$ cat src/rtl/alu_op_sequencer.sv
// Hardwired T-step control FSM for the single-bus datapath: fetch with memory-ready wait and
// timeout, then execute three-register ALU instructions with illegal-opcode trapping.
module alu_op_sequencer #(
    parameter int unsigned NUM_REGS    = 16,
    parameter int unsigned RF_W        = 4,
    parameter int unsigned ALUOP_W     = 4,
    parameter int unsigned MEM_TIMEOUT = 15
) (
    input  logic                clock,
    input  logic                clear,
    input  logic                run,
    input  logic                mem_ready,
    input  logic [31:0]         IR_q,
    output logic [NUM_REGS-1:0] Rin,
    output logic [NUM_REGS-1:0] Rout,
    output logic                PCin,
    output logic                PCout,
    output logic                IncPC,
    output logic                MARin,
    output logic                Read,
    output logic                MDRin,
    output logic                MDRout,
    output logic                IRin,
    output logic                Yin,
    output logic                Zlowin,
    output logic                Zlowout,
    output logic [ALUOP_W-1:0]  ALUop,
    output logic                busy,
    output logic                done,
    output logic                illegal,
    output logic                fault
);

    typedef enum logic [3:0] {
        StIdle, StT0, StT1, StT1w, StT2, StT3, StT4, StT5, StFault
    } state_e;

    state_e     state_q, state_d;
    logic [7:0] wait_q, wait_d;
    logic       illegal_q, illegal_d;
    logic       fault_q, fault_d;

    logic [4:0]      opcode;
    logic [RF_W-1:0] ra, rb, rc;
    logic            regs_ok;
    logic            legal;
    logic            unused_ir;

    assign opcode    = IR_q[31:27];
    assign ra        = IR_q[26 -: RF_W];
    assign rb        = IR_q[22 -: RF_W];
    assign rc        = IR_q[18 -: RF_W];
    assign unused_ir = ^IR_q[14:0];

    // Index range only needs checking when the field can name a register that does not exist.
    if (NUM_REGS < (1 << RF_W)) begin : g_reg_check
        assign regs_ok = (32'(ra) < NUM_REGS) && (32'(rb) < NUM_REGS) && (32'(rc) < NUM_REGS);
    end else begin : g_reg_nocheck
        assign regs_ok = 1'b1;
    end

    assign legal = (opcode <= 5'd8) && regs_ok;

    always_ff @(posedge clock) begin
        if (clear) begin
            state_q   <= StIdle;
            wait_q    <= 8'd0;
            illegal_q <= 1'b0;
            fault_q   <= 1'b0;
        end else begin
            state_q   <= state_d;
            wait_q    <= wait_d;
            illegal_q <= illegal_d;
            fault_q   <= fault_d;
        end
    end

    always_comb begin
        state_d   = state_q;
        wait_d    = wait_q;
        illegal_d = illegal_q;
        fault_d   = fault_q;
        Rin       = '0;
        Rout      = '0;
        PCin      = 1'b0;
        PCout     = 1'b0;
        IncPC     = 1'b0;
        MARin     = 1'b0;
        Read      = 1'b0;
        MDRin     = 1'b0;
        MDRout    = 1'b0;
        IRin      = 1'b0;
        Yin       = 1'b0;
        Zlowin    = 1'b0;
        Zlowout   = 1'b0;
        ALUop     = '0;
        done      = 1'b0;

        unique case (state_q)
            StIdle: begin
                if (run) begin
                    state_d   = StT0;
                    illegal_d = 1'b0;
                end
            end
            StT0: begin
                PCout   = 1'b1;
                MARin   = 1'b1;
                IncPC   = 1'b1;
                Zlowin  = 1'b1;
                state_d = StT1;
            end
            StT1: begin
                Zlowout = 1'b1;
                PCin    = 1'b1;
                Read    = 1'b1;
                MDRin   = 1'b1;
                if (mem_ready) begin
                    state_d = StT2;
                end else begin
                    state_d = StT1w;
                    wait_d  = 8'd1;
                end
            end
            StT1w: begin
                // PC was already reloaded in T1; only keep the read open.
                Read  = 1'b1;
                MDRin = 1'b1;
                if (mem_ready) begin
                    state_d = StT2;
                end else if (wait_q == 8'(MEM_TIMEOUT)) begin
                    state_d = StFault;
                    fault_d = 1'b1;
                end else begin
                    wait_d = wait_q + 8'd1;
                end
            end
            StT2: begin
                MDRout  = 1'b1;
                IRin    = 1'b1;
                state_d = StT3;
            end
            StT3: begin
                if (legal) begin
                    Rout    = NUM_REGS'(1) << rb;
                    Yin     = 1'b1;
                    state_d = StT4;
                end else begin
                    illegal_d = 1'b1;
                    state_d   = StIdle;
                end
            end
            StT4: begin
                Rout    = NUM_REGS'(1) << rc;
                ALUop   = opcode[ALUOP_W-1:0];
                Zlowin  = 1'b1;
                state_d = StT5;
            end
            StT5: begin
                Zlowout = 1'b1;
                Rin     = NUM_REGS'(1) << ra;
                done    = 1'b1;
                if (run) begin
                    state_d   = StT0;
                    illegal_d = 1'b0;
                end else begin
                    state_d = StIdle;
                end
            end
            StFault: begin
                state_d = StFault;
            end
            default: begin
                state_d = StIdle;
            end
        endcase
    end

    assign busy    = (state_q != StIdle) && (state_q != StFault);
    assign illegal = illegal_q;
    assign fault   = fault_q;

endmodule

$ cat config.mk
export PLATFORM = asap7
export DESIGN_NAME = alu_op_sequencer
export DESIGN_NICKNAME = d
export VERILOG_FILES = /design/src/rtl/alu_op_sequencer.sv
export SDC_FILE = /design/constraint.sdc
export NUM_CORES = 1
export LEC_CHECK = 0
export BUFFER_PORTS_ARGS = -buffer_cell BUFx3_ASAP7_75t_R
export CAP_MARGIN = 20
export CORE_ASPECT_RATIO = 1.25
export CORE_MARGIN = 1.2
export CORE_UTILIZATION = 40
export CORNER = TC
export DETAILED_ROUTE_END_ITERATION = 7
export PLACE_DENSITY = 0.71
export SLEW_MARGIN = 40
export SYNTH_ARGS = -nofsm -noshare
export SYNTH_HDL_FRONTEND = slang
export SYNTH_SLANG_ARGS = --single-unit
$ cat constraint.sdc
# times in ps, capacitances in fF
create_clock -name clock -period 290 [get_ports clock]
set_clock_uncertainty 20 [all_clocks]
set_input_delay 14.5 -clock clock [delete_from_list [all_inputs] [get_ports clock]]
set_output_delay 14.5 -clock clock [all_outputs]
set_load 2 [all_outputs]
==> results of run 1 <==
## kinds of logic after synthesis
logic type	after synthesis	share of synthesized area (%)
AO/OA/AOI/OAI	43	24.3
flip-flops	14	18.7
XOR/XNOR	1	0.735
buffers and inverters	46	11.6
AND/OR/NAND/NOR	98	44.6
## metrics by stage
| step | hold WS [ps] | setup TNS [ps] | util (%) | power, mW |
|---|---|---|---|---|
| after floorplan | 11.2 | 0 | - | 0.102 |
| after global placement | 14.2 | 0 | 56.4 | 0.124 |
| after detailed placement | 15.1 | 0 | 56.4 | 0.125 |
| after CTS | 1.72 | -108 | 61.3 | 0.159 |
| after global routing | 3.33 | -379 | 63.1 | 0.165 |
| final | 1.60 | -168 | 63.1 | 0.161 |
## placed cells by master, fill, tap and decap left out, drive strengths merged, types with 2 or more instances in the layout
cell | synthesis | final
BUF | 15 | 108
OA211 | 8 | 8
AOI21 | 4 | 4
OA31 | 3 | 3
AND4 | 11 | 11
AND2 | 18 | 18
OR4 | 4 | 4
NOR3 | 2 | 2
NAND2 | 2 | 2
OA21 | 4 | 4
AO32 | 6 | 6
NAND3 | 2 | 2
DFFHQN | 14 | 14
INV | 31 | 31
AND5 | 12 | 12
NOR2 | 9 | 9
OR5 | 4 | 4
AO22 | 3 | 3
AO21 | 10 | 10
OR2 | 4 | 4
OR3 | 8 | 8
AND3 | 22 | 22
## worst min path at each step
| stage | endpoint | slack [ps] |
|---|---|---|
| after floorplan | fault | 11 |
| after global placement | fault | 14 |
| after detailed placement | fault | 15 |
| after CTS | wait_q[4] | 2 |
| after global routing | wait_q[5] | 3 |
| final | wait_q[4] | 2 |
## registers in the layout, indices dropped and copies added (netlist names)
signal   flops
fault        1
illegal      1
state_q      4
wait_q       8
## worst min-delay path: cells and delay by family
family	cells	cell delay [ps]
AO/OA/AOI/OAI	1	9
buffers and inverters	3	55
## area by class of cell
cell class / instances / area, µm²
Tap cell: 60 / 1.75
Sequential cell: 14 / 4.11
Timing Repair Buffer: 105 / 9.83
Fill cell: 306 / 19.5
Inverter: 31 / 1.39
Clock buffer: 3 / 0.219
Multi-Input combinational cell: 142 / 16.1
## metal layers
| layer | GRT usage (%) | up-vias | part of all wire [%] |
|---|---|---|---|
| M7 | 0 | - | 0 |
| M6 | 0 | 0 | 0 |
| M5 | 2.63 | 0 | 4.9 |
| M4 | 3.58 | 45 | 11 |
| M3 | 16.7 | 145 | 52 |
| M2 | 14.3 | 1233 | 33 |
| M1 | - | 935 | - |
## power groups by stage
stage	clock network, mW	registers (mW)	logic, mW
final	0.0289	0.0622	0.0695
after global routing	0.0304	0.0623	0.0722
after CTS	0.0290	0.0622	0.0675
after detailed placement	0	0.0648	0.0599
after global placement	0	0.0647	0.0596
after floorplan	0	0.0637	0.0386
## timing repair
item / in CTS / in global routing
pin swaps: 21 / 4
hold buffers: 6 / 0
hold endpoints to repair: 4 / 0
gates resized for setup: 20 / 16
setup buffers: 13 / 3
endpoints found under the setup margin: 38 / 38
cloned: 0 / 0
==> results.json, run 1 <==
{
  "swShare_pct": 33.9,
  "syn_nets": 238,
  "portBuffers": 71,
  "drc": 0,
  "finalSetupViolCount": 27,
  "final_nets": 333,
  "hp-start": "clear",
  "via_per_inst": 6.64,
  "initial_core_util_pct": 41.2,
  "ys_top_cells_by_count": "31 x INVx1, 22 x AND3x1, 18 x AND2x2, 14 x DFFHQNx1",
  "cts_sinks": 14,
  "violations": "negative setup slack",
  "crit_buf_inv": 3,
  "ant_nets": 0,
  "pre_cts_slack_ps": 11.5,
  "worst_setup_path_end_kind": "output port",
  "place_area_um2": 29.8,
  "dp.final_hpwl_um": 475,
  "worstHoldPathType": "input port to register",
  "synth-seq-cells": 14,
  "reg2regPathDepth": 6,
  "rrSetupSlack_ps": 2,
  "wl_m2_um": 205,
  "drive_above_1_share_pct": 55.6,
  "final_cells": 355,
  "cts_tree": "done",
  "grt_usage_pct": 7.70,
  "core.rowCount": 30,
  "fmax_ghz": 3.26,
  "rsz0062_at_grt": "yes",
  "area_growth_pct": 53.1,
  "firstDrtPassIters": 2,
  "crit_family": "simple AND/OR/NAND/NOR gates",
  "gp_congestion": 0.505,
  "r2r_start": "state_q[0]",
  "cpPeakStageDelay_ps": 78,
  "overflow": 0,
  "io_pins": 87,
  "die_area_um2": 95.9,
  "reg2reg_to": "illegal",
  "cp.arrival_ps": 272,
  "syn-cell-area_um2": 21.8,
  "die_x_um": 9.00,
  "core_area_um2": 52.9,
  "cp-endpoint": "Rin[1]",
  "clk_latency_ps": 43,
  "postLayoutCellArea_um2": 33.4,
  "switchingPower_mw": 0.0545,
  "required_ps": 256,
  "path_cells": "BUFx6f -> OR2x2 -> OR5x1 -> OR3x1 -> INVx1 -> BUFx3",
  "routed_wl_um": 628,
  "synth.area.top_cells": "DFFHQNx1 19%, AND3x1 8.8%, AND2x2 7.2%",
  "synth_cells": 202,
  "ir_worst_vdd_uv": 1200,
  "route.m4.wl_um": 67,
  "wl_m3_um": 324,
  "synth_top_area_share_pct": 18.7,
  "period_needed_ps": 307,
  "p_leak_nw": 40.3,
  "outcome": "finished, violations left",
  "period_share_pct": 106,
  "pwr-share-seq_pct": 38.8,
  "yosysWarnings": 1,
  "htree_levels": 1,
  "avgSynthCellArea_um2": 0.108,
  "power_frac_comb_pct": 43.3,
  "yosysUniqueCellTypes": 31,
  "drt_iter0_markers": 27,
  "grt_pass1_wl_um": 976,
  "setup_ws_ps": -17.0,
  "dr_total_vias": 2358,
  "cp-start-kind": "register",
  "yosysMostFrequentCell": "INVx1",
  "die_h_um": 10.7,
  "clk_pin_slew_ps": 24,
  "power.density_nw_per_um2": 4810,
  "drv_cap": 0,
  "synth_top_cell_by_area": "DFFHQNx1",
  "grt_max_degree": 12,
  "p_clk_share_pct": 18.0,
  "crit_cells": 6,
  "async_flop_share_pct": 0,
  "routed_wire_length_per_instance_um": 1.77,
  "grt_pass1_vias": 2224,
  "min_delay_path_depth": 4,
  "tightest_slew_ps": 76.3,
  "crit_type": "register to output port",
  "clk_path_buf_depth": 2,
  "diodes": 0,
  "slew-limit-headroom_pct": 76.2,
  "finalMaxSlewViolations": 0,
  "cts_buffers": 3,
  "p_int_mw": 0.106,
  "cp-startpoint": "state_q[0]",
  "synth_seq_area_share_pct": 18.7,
  "hold_viol": 0,
  "dp.cells": 331,
  "slowest_stage": "DFFHQNx2",
  "cp_max_fo": 5,
  "synth_ff_type": "DFFHQNx1",
  "cts_root_buf": "BUFx2"
}
Note: power is estimated with default switching activity, not from simulation.
==> run 2, diff against run 1 <==
PLACE_DENSITY = 0.79   (was 0.71)
TNS_END_PERCENT = 100   (was not set)
==> results.json, run 2 (synthesis results as in run 1) <==
{
  "portBuffers": 71,
  "via_per_inst": 6.73,
  "clk_path_buf_depth": 2,
  "worst_setup_path_end_kind": "output port",
  "crit_type": "register to output port",
  "clk_latency_ps": 43,
  "required_ps": 256,
  "dp.cells": 329,
  "ir_worst_vdd_uv": 1310,
  "cts_root_buf": "BUFx2",
  "final_cell_mix": "82 x BUFx3, 28 x INVx1, 16 x AND2x2, 16 x BUFx6f, 13 x AND3x1",
  "drt_iter0_markers": 58,
  "overflow": 0,
  "dr_total_vias": 2397,
  "power.density_nw_per_um2": 4770,
  "fin_setup_tns_ps": -351,
  "worstHoldPathType": "input port to register",
  "htree_levels": 1,
  "slew-limit-headroom_pct": 76.0,
  "final_common_cell": "BUFx3",
  "cp.arrival_ps": 277,
  "die_h_um": 10.7,
  "final_nets": 334,
  "grt_max_degree": 12,
  "area_growth_pct": 58.0,
  "ant_nets": 0,
  "die_area_um2": 95.9,
  "cts_tree": "done",
  "drive_above_1_share_pct": 58.1,
  "grt_pass1_wl_um": 976,
  "cp-start-kind": "register",
  "core.rowCount": 30,
  "finalSetupViolCount": 32,
  "firstDrtPassIters": 3,
  "grt_usage_pct": 7.84,
  "cts_buffers": 3,
  "regMostFlops": "wait_q",
  "finalMaxSlewViolations": 0,
  "cp_max_fo": 4,
  "finalPower_mw": 0.165,
  "period_needed_ps": 311,
  "gp_congestion": 0.513,
  "postLayoutCellArea_um2": 34.5,
  "violations": "negative setup slack",
  "routed_wire_length_per_instance_um": 1.80,
  "clk_pin_slew_ps": 26,
  "reg.largest.list": "wait_q: 8 flops, state_q: 4 flops",
  "cts_sinks": 14,
  "setup_ws_ps": -21.2,
  "crit_buf_inv": 3,
  "drv_cap": 0,
  "routed_wl_um": 641,
  "hold_viol": 0,
  "fmax_ghz": 3.21,
  "io_pins": 87,
  "crit_family": "simple AND/OR/NAND/NOR gates",
  "cpPeakStageDelay_ps": 76,
  "initial_core_util_pct": 41.2,
  "largest_register_ffs": 8,
  "die_x_um": 9.00,
  "rsz0062_at_grt": "yes",
  "core_area_um2": 52.9,
  "outcome": "finished, violations left",
  "final_cells": 356,
  "path_cells": "BUFx6f -> OR2x2 -> OR5x1 -> OR3x1 -> INVx1 -> BUFx3",
  "drc": 0,
  "slowest_stage": "DFFHQNx2",
  "dp.final_hpwl_um": 467,
  "diodes": 0,
  "pre_cts_slack_ps": 8.55,
  "final_util_pct": 65.1,
  "holdWs_ps": 15.1,
  "place_area_um2": 29.6,
  "grt_pass1_vias": 2276,
  "tightest_slew_ps": 76.9,
  "period_share_pct": 107,
  "p_leak_nw": 41.4
}
==> run 2: cell type report <==
cell class                      instances  area [µm²]
Clock buffer                            3       0.219
Sequential cell                        14        4.11
Multi-Input combinational cell        142        16.9
Fill cell                             262        18.5
Timing Repair Buffer                  106        10.1
Inverter                               31        1.40
Tap cell                               60        1.75
==> run 2: power by group <==
| part | internal, mW | switching [mW] |
|---|---|---|
| clock | 0.0108 | 0.0186 |
| combinational | 0.0372 | 0.0359 |
| sequential | 0.0599 | 0.00205 |
| total | 0.108 | 0.0566 |
==> run 2: repair_timing <==
action,in CTS,in global routing
pin swaps,21,15
cloned,0,0
endpoints found under the setup margin,36,35
resized for setup,21,24
setup buffers,14,3
hold buffers,7,0
hold endpoints to repair,5,0
==> run 2: final timing paths <==
check        slack, ps        from   endpoint  cells past startpoint
max reg2reg          9   wait_q[3]      fault                      5
max                -21  state_q[0]     Rin[2]                      6
min                 15       clear  wait_q[4]                      5
min reg2reg         51       fault      fault                      2
==> run 2: worst min-delay path, stage by stage <==
cell and delay, ps:
BUFx2 13, BUFx2 16, BUFx3 19, BUFx2 22, AOI21x1 9
==> run 2: metal layers <==
layer  GRT usage (%)  routed length [µm]  up-vias
M1                 -                   -      937
M2              14.0                 196     1243
M3              17.7                 343      164
M4              2.79                  62       53
M5              3.30                  39        0
M6                 0                   0        0
M7                 0                   0        -
==> run 3, diff against run 2 <==
CELL_PAD_IN_SITES_DETAIL_PLACEMENT = 0   (was not set)
CELL_PAD_IN_SITES_GLOBAL_PLACEMENT = 1   (was not set)
CORE_UTILIZATION = 34   (was 40)
PLACE_DENSITY = 0.9   (was 0.79)
SKIP_CTS_REPAIR_TIMING = 1   (was not set)
==> results.json, run 3 (synthesis results as in run 1) <==
{
  "outcome": "finished, violations left",
  "violations": "negative setup slack",
  "cpPeakStageDelay_ps": 62,
  "tightest_slew_ps": 70.9,
  "portBuffers": 71,
  "largest_register_ffs": 8,
  "fmax_ghz": 3.27,
  "cts_buffers": 3,
  "firstDrtPassIters": 2,
  "drive_above_1_share_pct": 55.9,
  "drt_iter0_markers": 43,
  "htree_levels": 1,
  "routed_wire_length_per_instance_um": 1.79,
  "cp_max_fo": 8,
  "reg2regPathDepth": 6,
  "rrSetupSlack_ps": 10,
  "core.rowCount": 32,
  "swShare_pct": 33.7,
  "grt_max_degree": 12,
  "holdWs_ps": 12.0,
  "io_pins": 87,
  "worst_setup_path_end_kind": "output port",
  "grt_usage_pct": 6.56,
  "core_area_um2": 61.1,
  "p_clk_share_pct": 21.7,
  "final_cell_mix": "89 x BUFx3, 29 x INVx1, 16 x AND2x2",
  "overflow": 0,
  "reg.largest.list": "wait_q: 8 flops, state_q: 4 flops",
  "power_frac_comb_pct": 41.9,
  "drc": 0,
  "finalSetupViolCount": 32,
  "min_to": "state_q[3]",
  "required_ps": 256,
  "ir_worst_vdd_uv": 1500,
  "worstHoldPathType": "input port to register",
  "period_share_pct": 105,
  "die_x_um": 9.56,
  "cts_root_buf": "BUFx2",
  "clk_latency_ps": 44,
  "path_cells": "INVx2 -> AND4x2 -> BUFx3 -> AND4x1 -> AO21x1 -> BUFx3",
  "crit_type": "register to output port",
  "p_int_mw": 0.112,
  "initial_core_util_pct": 35.7,
  "cpMostUsedCell": "BUFx3",
  "dp.final_hpwl_um": 482,
  "final_cells": 359,
  "regMostFlops": "wait_q",
  "cp-start-kind": "register",
  "rsz0062_at_grt": "yes",
  "cts_sinks": 14,
  "cts_tree": "done",
  "routed_wl_um": 643,
  "crit_family": "simple AND/OR/NAND/NOR gates",
  "min_delay_path_depth": 5,
  "power.density_nw_per_um2": 4980,
  "fin_setup_tns_ps": -281,
  "r2r_start": "state_q[3]",
  "clk_path_buf_depth": 2,
  "crit_cells": 6,
  "die_h_um": 11.4,
  "cp.arrival_ps": 271,
  "final_common_cell": "BUFx3",
  "crit_buf_inv": 3,
  "hold_viol": 0,
  "dr_total_vias": 2377,
  "pwr-share-seq_pct": 36.3,
  "finalMaxSlewViolations": 0,
  "p_leak_nw": 39.0,
  "ant_nets": 0,
  "diodes": 0,
  "reg2reg_to": "wait_q[0]",
  "dp.cells": 334,
  "via_per_inst": 6.62,
  "period_needed_ps": 306,
  "setup_ws_ps": -15.9,
  "clk_pin_slew_ps": 28,
  "hp-start": "clear",
  "grt_pass1_wl_um": 934,
  "area_growth_pct": 54.9,
  "switchingPower_mw": 0.0567,
  "grt_pass1_vias": 2231,
  "finalPower_mw": 0.168,
  "drv_cap": 0,
  "slew-limit-headroom_pct": 77.8,
  "final_nets": 332,
  "die_area_um2": 109,
  "gp_congestion": 0.508,
  "slowest_stage": "DFFHQNx1",
  "pre_cts_slack_ps": 17.0
}
[run 3: power groups by stage]
stage	combinational, mW	sequential, mW	clock [mW]
after CTS	0.0606	0.0611	0.0364
final	0.0705	0.0611	0.0366
after detailed placement	0.0605	0.0636	0
after floorplan	0.0386	0.0637	0
after global placement	0.0601	0.0636	0
after global routing	0.0739	0.0612	0.0386
[run 3: through the flow]
step,util (%),instance area [µm²]
floorplan,-,21.8
global placement,48.7,29.8
detailed placement,48.7,29.8
CTS,49.2,30.1
global route,55.3,33.8
finish,55.3,33.8
[run 3: tightest hold or removal path, stage by stage]
cell     delay (ps)
BUFx2            13
BUFx2            16
BUFx3            18
BUFx2            23
AOI21x1           9
[run 3: worst max path at each step]
stage                    start         to  slack [ps]
floorplan            wait_q[2]  wait_q[6]          19
global placement     wait_q[3]  wait_q[6]          18
detailed placement  state_q[0]    Rin[10]          17
CTS                 state_q[0]    Rin[10]         -36
global route        state_q[2]    Rout[9]         -23
finish              state_q[2]    Rout[9]         -16
[run 3: final cells by class]
cell class | instances | area (µm²)
fill | 333 | 27.3
tap | 64 | 1.87
timing repair buffer | 103 | 9.39
sequential | 14 | 4.10
inverter | 31 | 1.39
multi-input combinational | 143 | 16.7
clock buffer | 4 | 0.335
[run 3: per-layer routing]
layer	wire length, µm	vias to the layer above	GRT usage [%]
M5	36	0	2.38
M1	-	938	-
M6	0	0	0
M4	69	47	3.28
M3	344	149	14.6
M2	193	1243	11.4
M7	0	-	0
